## config.mk

```make
export PLATFORM = asap7
export DESIGN_NAME = cpu_control_fsm
export DESIGN_NICKNAME = d
export VERILOG_FILES = /design/src/rtl/cpu_control_fsm.sv
export SDC_FILE = /design/constraint.sdc
export NUM_CORES = 1
export LEC_CHECK = 0
export BUFFER_PORTS_ARGS = -buffer_cell BUFx4_ASAP7_75t_R
export CORE_MARGIN = 1
export CORE_UTILIZATION = 46
export CORNER = BC
export DETAILED_ROUTE_END_ITERATION = 8
export MAX_ROUTING_LAYER = M5
export PLACE_DENSITY = 0.87
export SLEW_MARGIN = 20
export SYNTH_ARGS = -nofsm -noshare
export SYNTH_HDL_FRONTEND = slang
export SYNTH_SLANG_ARGS = --single-unit
```

## constraint.sdc

```tcl
# times in ps, capacitances in fF
create_clock -name i_clk -period 154 [get_ports i_clk]
set_input_delay 15.4 -clock i_clk [delete_from_list [all_inputs] [get_ports i_clk]]
set_output_delay 15.4 -clock i_clk [all_outputs]
set_load 1 [all_outputs]
```

## src/rtl/cpu_control_fsm.sv

```systemverilog
// Multi-cycle fetch/decode/execute/memory/write-back sequencer for the ball-balancer CPU.
// Optional macro CTRL_WAIT_HALT_EN adds a WAIT state entered by enc 15 and left on start.
module cpu_control_fsm #(
    parameter int TIMEOUT = 15,
    parameter int CNT_W   = 4
) (
    input  logic       i_clk,
    input  logic       i_reset_n,
    input  logic       i_start,
    input  logic [3:0] i_enc,
    input  logic       i_cond_true,
    input  logic       i_mem_ready,
    output logic       o_mem_req,
    output logic       o_mem_we,
    output logic       o_mem_addr_sel,
    output logic       o_ir_load,
    output logic       o_pc_inc,
    output logic       o_pc_load,
    output logic [1:0] o_pc_src,
    output logic       o_reg_we,
    output logic [1:0] o_wb_sel,
    output logic       o_flags_we,
    output logic       o_busy,
    output logic       o_err,
    output logic [2:0] o_state
);

    typedef enum logic [2:0] {
        S_IDLE   = 3'd0,
        S_FETCH  = 3'd1,
        S_DECODE = 3'd2,
        S_EXEC   = 3'd3,
        S_MEM    = 3'd4,
        S_WB     = 3'd5,
        S_HALT   = 3'd6
`ifdef CTRL_WAIT_HALT_EN
        , S_WAIT = 3'd7
`endif
    } state_t;

    state_t           r_state, w_next;
    logic [CNT_W-1:0] r_cnt;
    logic             r_err;
    logic             w_timeout;

    always_ff @(posedge i_clk or negedge i_reset_n) begin
        if (!i_reset_n) begin
            r_state <= S_IDLE;
            r_cnt   <= '0;
            r_err   <= 1'b0;
        end else begin
            r_state <= w_next;
            // Any state change clears the counter, which covers entry to FETCH and MEM.
            if (w_next != r_state)
                r_cnt <= '0;
            else if (o_mem_req && !i_mem_ready)
                r_cnt <= r_cnt + 1'b1;
            if (w_next == S_HALT)
                r_err <= 1'b1;
        end
    end

    // Count would reach TIMEOUT this cycle; a simultaneous mem_ready still wins.
    assign w_timeout = (r_cnt == CNT_W'(TIMEOUT - 1)) && !i_mem_ready;

    always_comb begin
        w_next         = r_state;
        o_mem_req      = 1'b0;
        o_mem_we       = 1'b0;
        o_mem_addr_sel = 1'b0;
        o_ir_load      = 1'b0;
        o_pc_inc       = 1'b0;
        o_pc_load      = 1'b0;
        o_pc_src       = 2'd0;
        o_reg_we       = 1'b0;
        o_wb_sel       = 2'd0;
        o_flags_we     = 1'b0;
        case (r_state)
            S_IDLE: if (i_start) w_next = S_FETCH;
            S_FETCH: begin
                o_mem_req = 1'b1;
                if (i_mem_ready) begin
                    o_ir_load = 1'b1;
                    o_pc_inc  = 1'b1;
                    w_next    = S_DECODE;
                end else if (w_timeout) begin
                    w_next = S_HALT;
                end
            end
            S_DECODE: w_next = S_EXEC;
            S_EXEC: begin
                w_next = S_FETCH;
                case (i_enc)
                    4'd0, 4'd1, 4'd2, 4'd3: begin
                        o_reg_we   = 1'b1;
                        o_flags_we = 1'b1;
                    end
                    4'd4: o_flags_we = 1'b1;
                    4'd5, 4'd6, 4'd7, 4'd8, 4'd9: o_reg_we = 1'b1;
                    4'd10, 4'd11: w_next = S_MEM;
                    4'd12: if (i_cond_true) begin
                        o_pc_load = 1'b1;
                        o_pc_src  = 2'd1;
                    end
                    4'd13: if (i_cond_true) begin
                        o_pc_load = 1'b1;
                        o_pc_src  = 2'd2;
                    end
                    4'd14: begin
                        o_reg_we  = 1'b1;
                        o_wb_sel  = 2'd2;
                        o_pc_load = 1'b1;
                        o_pc_src  = 2'd2;
                    end
                    default: begin
`ifdef CTRL_WAIT_HALT_EN
                        w_next = S_WAIT;
`else
                        w_next = S_FETCH;
`endif
                    end
                endcase
            end
            S_MEM: begin
                o_mem_req      = 1'b1;
                o_mem_addr_sel = 1'b1;
                o_mem_we       = (i_enc == 4'd11);
                if (i_mem_ready)
                    w_next = (i_enc == 4'd10) ? S_WB : S_FETCH;
                else if (w_timeout)
                    w_next = S_HALT;
            end
            S_WB: begin
                o_reg_we = 1'b1;
                o_wb_sel = 2'd1;
                w_next   = S_FETCH;
            end
            S_HALT: w_next = S_HALT;
`ifdef CTRL_WAIT_HALT_EN
            S_WAIT: if (i_start) w_next = S_FETCH;
`endif
            default: w_next = S_IDLE;
        endcase
    end

    assign o_busy  = (r_state != S_IDLE);
    assign o_err   = r_err;
    assign o_state = r_state;

endmodule

```

==> results.cfg, run 1 <==
[worst_setup_path]
cp_num_buf_inv = 3
worst-r2r-setup-slack_ps = -32
cp-end-kind = primary output
crit_slowest_cell = DFFASRHQNx1
worstSetupPathType = reg2out
r2r_cells = 7
critical_path_depth = 6
crit_required_ps = 139
timing.rr.start = o_state[0]
cp_top_family = buffers and inverters
endpoint = o_reg_we
r2r-end = r_cnt[3]
path_cells = BUFx6f, BUFx6f, OR3x1, AO221x1, NAND2x1, BUFx4f
cp_max_fo = 4
setup.worst_path.start = o_state[0]
timing.critical_path.from_type = flop
cp_common_cell = BUFx6f
slowest_delay_ps = 42
worstPathArrival_ps = 172

[route]
drt_iter0_markers = 36
dr.pass1.iters = 6
wl_um = 292
ant_nets = 0
vias = 1100
post_drt_wl_per_cell_um = 1.553
drc_errors = 0
vias_per_cell = 5.851

[sta]
post-route-period-util_pct = 121.5
hold_viol = 0
rsz0062_at_grt = yes
setup_viol = 19
tns_ps = -439.7
tightest_slew_ps = 29.12
setup_ws_ps = -33.17
slew_headroom_pct = 90.90
min_period_ps = 187.2
fmax_ghz = 5.343
slew_viol_final = 0
skew_ps = 1.266

[power]
peakVddDrop_v = 0.01896
p_total_mw = 0.7975
leakage_nw = 12.80
power.density_nw_per_um2 = 42530

[synth]
netlist_area_um2 = 11.01
ys_seq_elements = 8
ys_seq_area_share_pct = 27.55
synth_most_common_cell = INVx1
yosys.area.top_type = DFFASRHQNx1
synth_common_cells = INVx1, AND3x1, DFFASRHQNx1
synth_cell_types = 29
synth_top_area_share_pct = 27.55
ys_warn_count = 1
synthFlopType = DFFASRHQNx1
async_reset_ff_share_pct = 100.0
synth_cells = 91
synth_area_per_cell_um2 = 0.1210
yosys-top-cells-area = DFFASRHQNx1, AND3x1, AND2x2

[grt]
grt_pass1_wl_um = 483
grt_pass1_vias = 1063
grt_overflow = 0
grt_max_degree = 9
grt_usage_pct = 9.969

[final_layout]
syn2layout_area_growth_pct = 70.33
multi_input_area_um2 = 6.940
diodes = 0
ff_latch_area_um2 = 3.033
nFillCells = 86
fin_util_pct = 84.05
fin_area_um2 = 18.75
drive_gt1_share_pct = 58.44
final_nets = 165

[flow_run]
cap_violations = 0

[die]
die_w_um = 6.891
io_pins = 26
start_util_pct = 49.35
row_count = 17
coreArea_um2 = 22.31
die-area_um2 = 47.49
die_h_um = 6.891

[clock_network]
clk_pin_slew_ps = 11
clock-sinks = 8
cts_root_buf = BUFx2
cts_tree = built
numCtsBuffers = 3
clock_path_buffers = 2
insertion_delay_ps = 27
h-tree-depth = 1

[status]
violations = setup timing
status = finished, violations left

[placement]
place_area_um2 = 16.21
gp_congestion = 0.5531
hpwlAfterDp_um = 212.2
io_buffers = 25

[min_path]
min_path_type = in2async
-- worst min path at each step --
stage | to | slack (ps) | depth (start not counted)
6_report | r_cnt[3] | 14 | 3
3_5_place_dp | o_state[2] | 21 | 1
3_3_place_gp | o_err | 20 | 1
5_1_grt | r_cnt[3] | 13 | 3
4_1_cts | r_cnt[2] | 13 | 3
2_1_floorplan | o_err | -2 | 0
-- layout make-up --
class	count	area share (%)
timing repair buffer	59	34.53
tie	8	1.866
clock buffer	3	1.166
sequential	8	16.17
tap	34	5.288
inverter	14	3.966
multi-input combinational	62	37.01
-- flip-flops by register name (all words and copies together) (netlist names) --
signal / flops
o_err: 1
o_state: 3
r_cnt: 4
-- metrics by stage --
| stage | std cells | setup WS [ps] | hold WS (ps) |
|---|---|---|---|
| 3_3_place_gp | 172 | -19.01 | 19.82 |
| 2_1_floorplan | 98 | -19.66 | -1.504 |
| 6_report | 188 | -33.17 | 13.78 |
| 4_1_cts | 184 | -31.67 | 12.94 |
| 5_1_grt | 188 | -39.85 | 13.38 |
| 3_5_place_dp | 172 | -20.58 | 20.63 |
-- kinds of logic after synthesis --
| family | synth area share (%) |
|---|---|
| flip-flops | 27.55 |
| buffers and inverters | 11.66 |
| AND/OR/NAND/NOR | 35.50 |
| XOR/XNOR | 3.179 |
| AO/OA/AOI/OAI | 21.72 |
| other | 0.3974 |
-- worst register-to-register path, delay by kind of cell (launching register included) --
kind          cells  stage delay [ps]
buf+inv           2               32
xor+xnor          1               20
flops             1               42
simple gates      4               79
-- timing repair --
| action | CTS | global route |
|---|---|---|
| endpoints found under the hold margin | 8 | 0 |
| setup endpoints to repair | 19 | 19 |
| setup buffers | 7 | 4 |
| hold buffers | 2 | 0 |
| pin swaps | 18 | 13 |
| gates resized for setup | 39 | 2 |
-- layer usage --
layer	wire length, um	GRT usage (%)	share of wire, %	up-vias
M5	13	2.977	4.5	0
M4	33	2.573	11	17
M7	0	-	0	-
M6	0	-	0	0
M1	-	-	-	430
M2	94	16.06	32	570
M3	151	15.65	52	83
-- power by group --
group	switching, mW	total (mW)	internal (mW)
registers	0.0165	0.113	0.0961
clock network	0.0247	0.0507	0.0260
logic	0.263	0.634	0.372
-- placed cells by master (no fill, tap or decap), drive strengths merged --
master	n
TIEHI	8
AND3	8
AND4	7
OA21	1
NOR2	5
AO221	1
AO32	3
XOR2	2
OR3	7
AO31	2
AOI21	2
OR2	2
NAND2	5
OA211	3
AND2	7
DFFASRHQN	8
AO211	1
BUF	62
NAND3	1
OAI21	1
INV	14
AO21	3
AO22	1
Note: power is estimated with default switching activity, not from simulation.
==> inputs of run 2 (changes only) <==
- GPL_TIMING_DRIVEN: not set -> 0
==> run 2 against run 1 <==
The run still ends with setup timing unresolved. Clock power rose by 1%. Total power fell by 12%. Clock skew rose by 0.46 ps. Setup slack improved by 0.44 ps. Maximum frequency rose by 0.23%. Routed wire length fell by 12%. Design area fell by 10%. Worst hold slack got worse by 2.1 ps. Largest cell class unchanged.
==> results.cfg, run 2 (synthesis results as in run 1) <==
[die]
die_w_um = 6.891
start_util_pct = 49.35
die-area_um2 = 47.49
row_count = 17
coreArea_um2 = 22.31
die_h_um = 6.891
io_pins = 26

[route]
ant_nets = 0
vias_per_cell = 6.063
drt_iter0_markers = 18
vias = 1055
drc_errors = 0
post_drt_wl_per_cell_um = 1.483
dr.pass1.iters = 2
wl_um = 258

[placement]
preCtsSetupSlack_ps = -27.62
io_buffers = 25
gp_congestion = 0.4794
hpwlAfterDp_um = 184.4
place_area_um2 = 14.89

[grt]
grt_overflow = 0
grt_usage_pct = 9.174
grt_pass1_wl_um = 444
grt_pass1_vias = 964
grt_max_degree = 11

[power]
p_int_mw = 0.4221
peakVddDrop_v = 0.01813
switching_power_mw = 0.2824
p_sw_share_pct = 40.08
pwr-share-seq_pct = 16.3
pwr-share-comb_pct = 76.4
leakage_nw = 10.63
clkPwrFrac_pct = 7.3
power.density_nw_per_um2 = 41720

[sta]
min_period_ps = 186.7
setup_viol = 19
hold_slack_ps = 11.65
slew_viol_final = 0
rsz0062_at_grt = yes
tns_ps = -478.2
slew_headroom_pct = 86.76
post-route-period-util_pct = 121.3
fmax_ghz = 5.355
setup_ws_ps = -32.74
tightest_slew_ps = 42.36
skew_ps = 1.730
hold_viol = 0

[clock_network]
clock_path_buffers = 2
cts_root_buf = BUFx2
insertion_delay_ps = 28
cts_tree = built
numCtsBuffers = 3
clock-sinks = 8
h-tree-depth = 1
clk_pin_slew_ps = 11

[final_layout]
syn2layout_area_growth_pct = 53.38
final_common_cell = BUFx4
drive_gt1_share_pct = 53.57
fin_area_um2 = 16.88
largest_register = r_cnt
largest_register_ffs = 4
fin_util_pct = 75.69
diodes = 0
nFillCells = 111
final_nets = 151
final_cell_mix = BUFx4, BUFx3, INVx1

[status]
violations = setup timing
status = finished, violations left

[worst_setup_path]
r2r-end = r_cnt[1]
r2r_cells = 7
worstPathArrival_ps = 171
worstSetupPathType = reg2out
cp-end-kind = primary output
timing.critical_path.from_type = flop
cp_max_fo = 6
timing.rr.start = o_state[0]
crit_required_ps = 139
worst-r2r-setup-slack_ps = -33

[min_path]
min_path_type = in2async

[flow_run]
cap_violations = 0
run 2: cell count changes in the layout (fill, tap and decap cells not counted), moves of 2 or more:
cell and delta:
BUFx4f -2, BUFx4 +6, BUFx6f -10, BUFx3 -9
run 2: final cells by class:
type	count	area, um2	area share [%]
clock buffer	3	0.2187	1.295
buffer	5	0.5395	3.195
timing repair buffer	40	4.141	24.53
sequential	8	3.033	17.96
tap	34	0.9914	5.872
tie	8	0.3499	2.073
inverter	14	0.7727	4.577
multi-input combinational	62	6.838	40.50
run 2: power groups by stage:
stage	clock network [mW]	registers (mW)	logic (mW)
2_1_floorplan	0	0.117	0.298
3_3_place_gp	0	0.118	0.415
3_5_place_dp	0	0.119	0.419
4_1_cts	0.0511	0.115	0.517
5_1_grt	0.0534	0.116	0.559
6_report	0.0514	0.115	0.538
run 2: critical path: stages (launching register included):
cell and delay (ps):
DFFASRHQNx1 42, BUFx6f 17, BUFx6f 14, OR3x1 21, AO221x1 24, NAND2x1 11, BUFx4f 13
run 2: per-layer routing:
metal  vias to the layer above  track usage, %  routed length, um
M4                          18           1.801                 27
M2                         546           16.86                 96
M7                           -               -                  0
M3                          90           13.10                123
M1                         401               -                  -
M5                           0           2.715                 11
M6                           0               -                  0
run 2: repair_timing:
| action | CTS | global route |
|---|---|---|
| setup buffers | 11 | 2 |
| gates resized for setup | 19 | 4 |
| hold endpoints to repair | 8 | 0 |
| gates cloned | 0 | 0 |
| hold buffers | 2 | 0 |
| pin swaps | 14 | 7 |
| endpoints found under the setup margin | 20 | 19 |
run 2: worst max-delay path by stage:
stage,start,to,slack [ps],cells after the start
floorplan,r_cnt[2],r_cnt[0],-20,5
global placement,r_cnt[2],r_cnt[3],-27,5
detailed placement,r_cnt[2],r_cnt[0],-28,5
CTS,o_state[0],o_reg_we,-32,6
global route,o_state[0],o_reg_we,-38,6
finish,o_state[0],o_reg_we,-33,6
run 2: through the flow:
step | total power, mW | cells
finish | 0.7044 | 174
global route | 0.7285 | 174
CTS | 0.6835 | 172
detailed placement | 0.5377 | 157
global placement | 0.5330 | 157
floorplan | 0.4145 | 98
==> inputs of run 3 (changes only) <==
- PLACE_DENSITY: 0.87 -> not set
- PLACE_DENSITY_LB_ADDON: not set -> 0.08
==> run 3 against run 2 <==
Non-clock buffer count grew 3. The run still ends with setup timing unresolved. First-iteration DRC count grew 78%. Global-route usage grew 0.43 points. Core utilization grew 3.4 points.
==> results.cfg, run 3 (synthesis results as in run 1) <==
[sta]
slew_viol_final = 0
hold_viol = 0
tightest_slew_ps = 42.13
min_period_ps = 188.6
rsz0062_at_grt = yes
slew_headroom_pct = 86.83
skew_ps = 1.450
fmax_ghz = 5.303
setup_viol = 19
setup_ws_ps = -34.56
post-route-period-util_pct = 122.4

[route]
vias = 1069
vias_per_cell = 6.040
drc_errors = 0
wl_um = 288
post_drt_wl_per_cell_um = 1.627
dr.pass1.iters = 2
drt_iter0_markers = 32
ant_nets = 0

[worst_setup_path]
worst-r2r-setup-slack_ps = -34
cp_max_fo = 5
worstPathArrival_ps = 173
r2r-end = r_cnt[1]
timing.critical_path.from_type = flop
cp_num_buf_inv = 3
r2r_cells = 8
slowest_delay_ps = 42
cp_top_family = buffers and inverters
worstSetupPathType = reg2out
path_cells = BUFx6f, BUFx12f, OR3x1, AO221x1, NAND2x1, BUFx4f
crit_slowest_cell = DFFASRHQNx1
crit_required_ps = 139
timing.rr.start = o_state[0]
cp-end-kind = primary output

[placement]
hpwlAfterDp_um = 193
io_buffers = 25
preCtsSetupSlack_ps = -27.86
place_inst = 157
gp_congestion = 0.5773

[grt]
use_m2_pct = 14.97
grt_overflow = 0
m3_usage_pct = 15.39
grtUsagem4_pct = 2.830
grt_pass1_wl_um = 467
grt_pass1_vias = 1043
top_usage_layer = M3
grt_max_degree = 10
grt_usage_pct = 9.608

[die]
row_count = 17
die_w_um = 6.891
die_h_um = 6.891
die-area_um2 = 47.49
io_pins = 26
coreArea_um2 = 22.31
start_util_pct = 49.35

[final_layout]
instances_no_fill = 177
diodes = 0
largest_register_ffs = 4
final_common_cell = BUFx4
syn2layout_area_growth_pct = 60.26
drive_gt1_share_pct = 55.24
largest_register = r_cnt
final_cell_mix = BUFx4, BUFx3, INVx1, BUFx6f
nFillCells = 122
final_nets = 154

[power]
pwr-share-comb_pct = 78.0
pwr-share-seq_pct = 15.3
p_int_mw = 0.4707
p_sw_share_pct = 39.18
peakVddDrop_v = 0.01764
switching_power_mw = 0.3032
clkPwrFrac_pct = 6.7
power.density_nw_per_um2 = 43870
leakage_nw = 11.65

[status]
violations = setup timing
status = finished, violations left

[clock_network]
clock_path_buffers = 2
clock-sinks = 8
cts_root_buf = BUFx2
cts_tree = built
insertion_delay_ps = 28
h-tree-depth = 1
numCtsBuffers = 3
clk_pin_slew_ps = 11

[flow_run]
cap_violations = 0

[min_path]
min_path_type = in2async
## run 3: cell type report
type                            count  area (um2)  share of cell area, %
Sequential cell                     8       3.033                  17.19
Clock buffer                        3      0.2187                  1.240
Inverter                           14      0.7582                  4.298
Tie cell                            8      0.3499                  1.983
Multi-Input combinational cell     62       6.794                  38.51
Timing Repair Buffer               44       4.972                  28.18
Tap cell                           34      0.9914                  5.620
Buffer                              4      0.5249                  2.975
## run 3: through the flow
stage | utilization, % | total power, mW | hold WS (ps) | cell area [um2] | TNS (ps)
2_1_floorplan | - | 0.4145 | -1.504 | 11.34 | -90.50
3_3_place_gp | 66.73 | 0.5366 | 20.02 | 14.89 | -230.4
3_5_place_dp | 66.73 | 0.5389 | 20.37 | 14.89 | -243.4
4_1_cts | 76.80 | 0.7313 | 11.73 | 17.13 | -448.5
5_1_grt | 79.09 | 0.7949 | 12.23 | 17.64 | -522.8
6_report | 79.09 | 0.7739 | 12.38 | 17.64 | -448.4
## run 3: repair_timing
| item | 4_1_cts | 5_1_grt |
|---|---|---|
| setup buffers | 12 | 4 |
| hold buffers | 2 | 0 |
| gates resized for setup | 30 | 6 |
| setup endpoints to repair | 20 | 20 |
| gates cloned | 1 | 0 |
| hold endpoints to repair | 8 | 0 |
| pin swaps | 15 | 9 |
## run 3: how the worst max path moves through the flow
stage	from	endpoint	slack (ps)	cells after the start
6_report	o_state[0]	o_reg_we	-35	6
5_1_grt	o_state[0]	o_reg_we	-39	6
4_1_cts	o_state[0]	o_pc_src[0]	-34	7
3_5_place_dp	r_cnt[2]	r_cnt[3]	-28	5
3_3_place_gp	r_cnt[2]	r_cnt[1]	-27	5
2_1_floorplan	r_cnt[2]	r_cnt[0]	-20	5
## run 3: routing by layer
| layer | wire [um] | vias to the layer above |
|---|---|---|
| M4 | 21 | 22 |
| M7 | 0 | - |
| M1 | - | 408 |
| M2 | 102 | 571 |
| M3 | 149 | 68 |
| M6 | 0 | 0 |
| M5 | 14 | 0 |
## run 3: worst min-delay path: cells and delay by family
family | cells | cell delay, ps
buf+inv | 3 | 46
## run 3: power groups by stage
stage / combinational (mW) / sequential [mW] / clock, mW
floorplan: 0.298 / 0.117 / 0
global placement: 0.419 / 0.118 / 0
detailed placement: 0.420 / 0.119 / 0
CTS: 0.561 / 0.118 / 0.0523
global route: 0.621 / 0.120 / 0.0545
finish: 0.604 / 0.118 / 0.0519
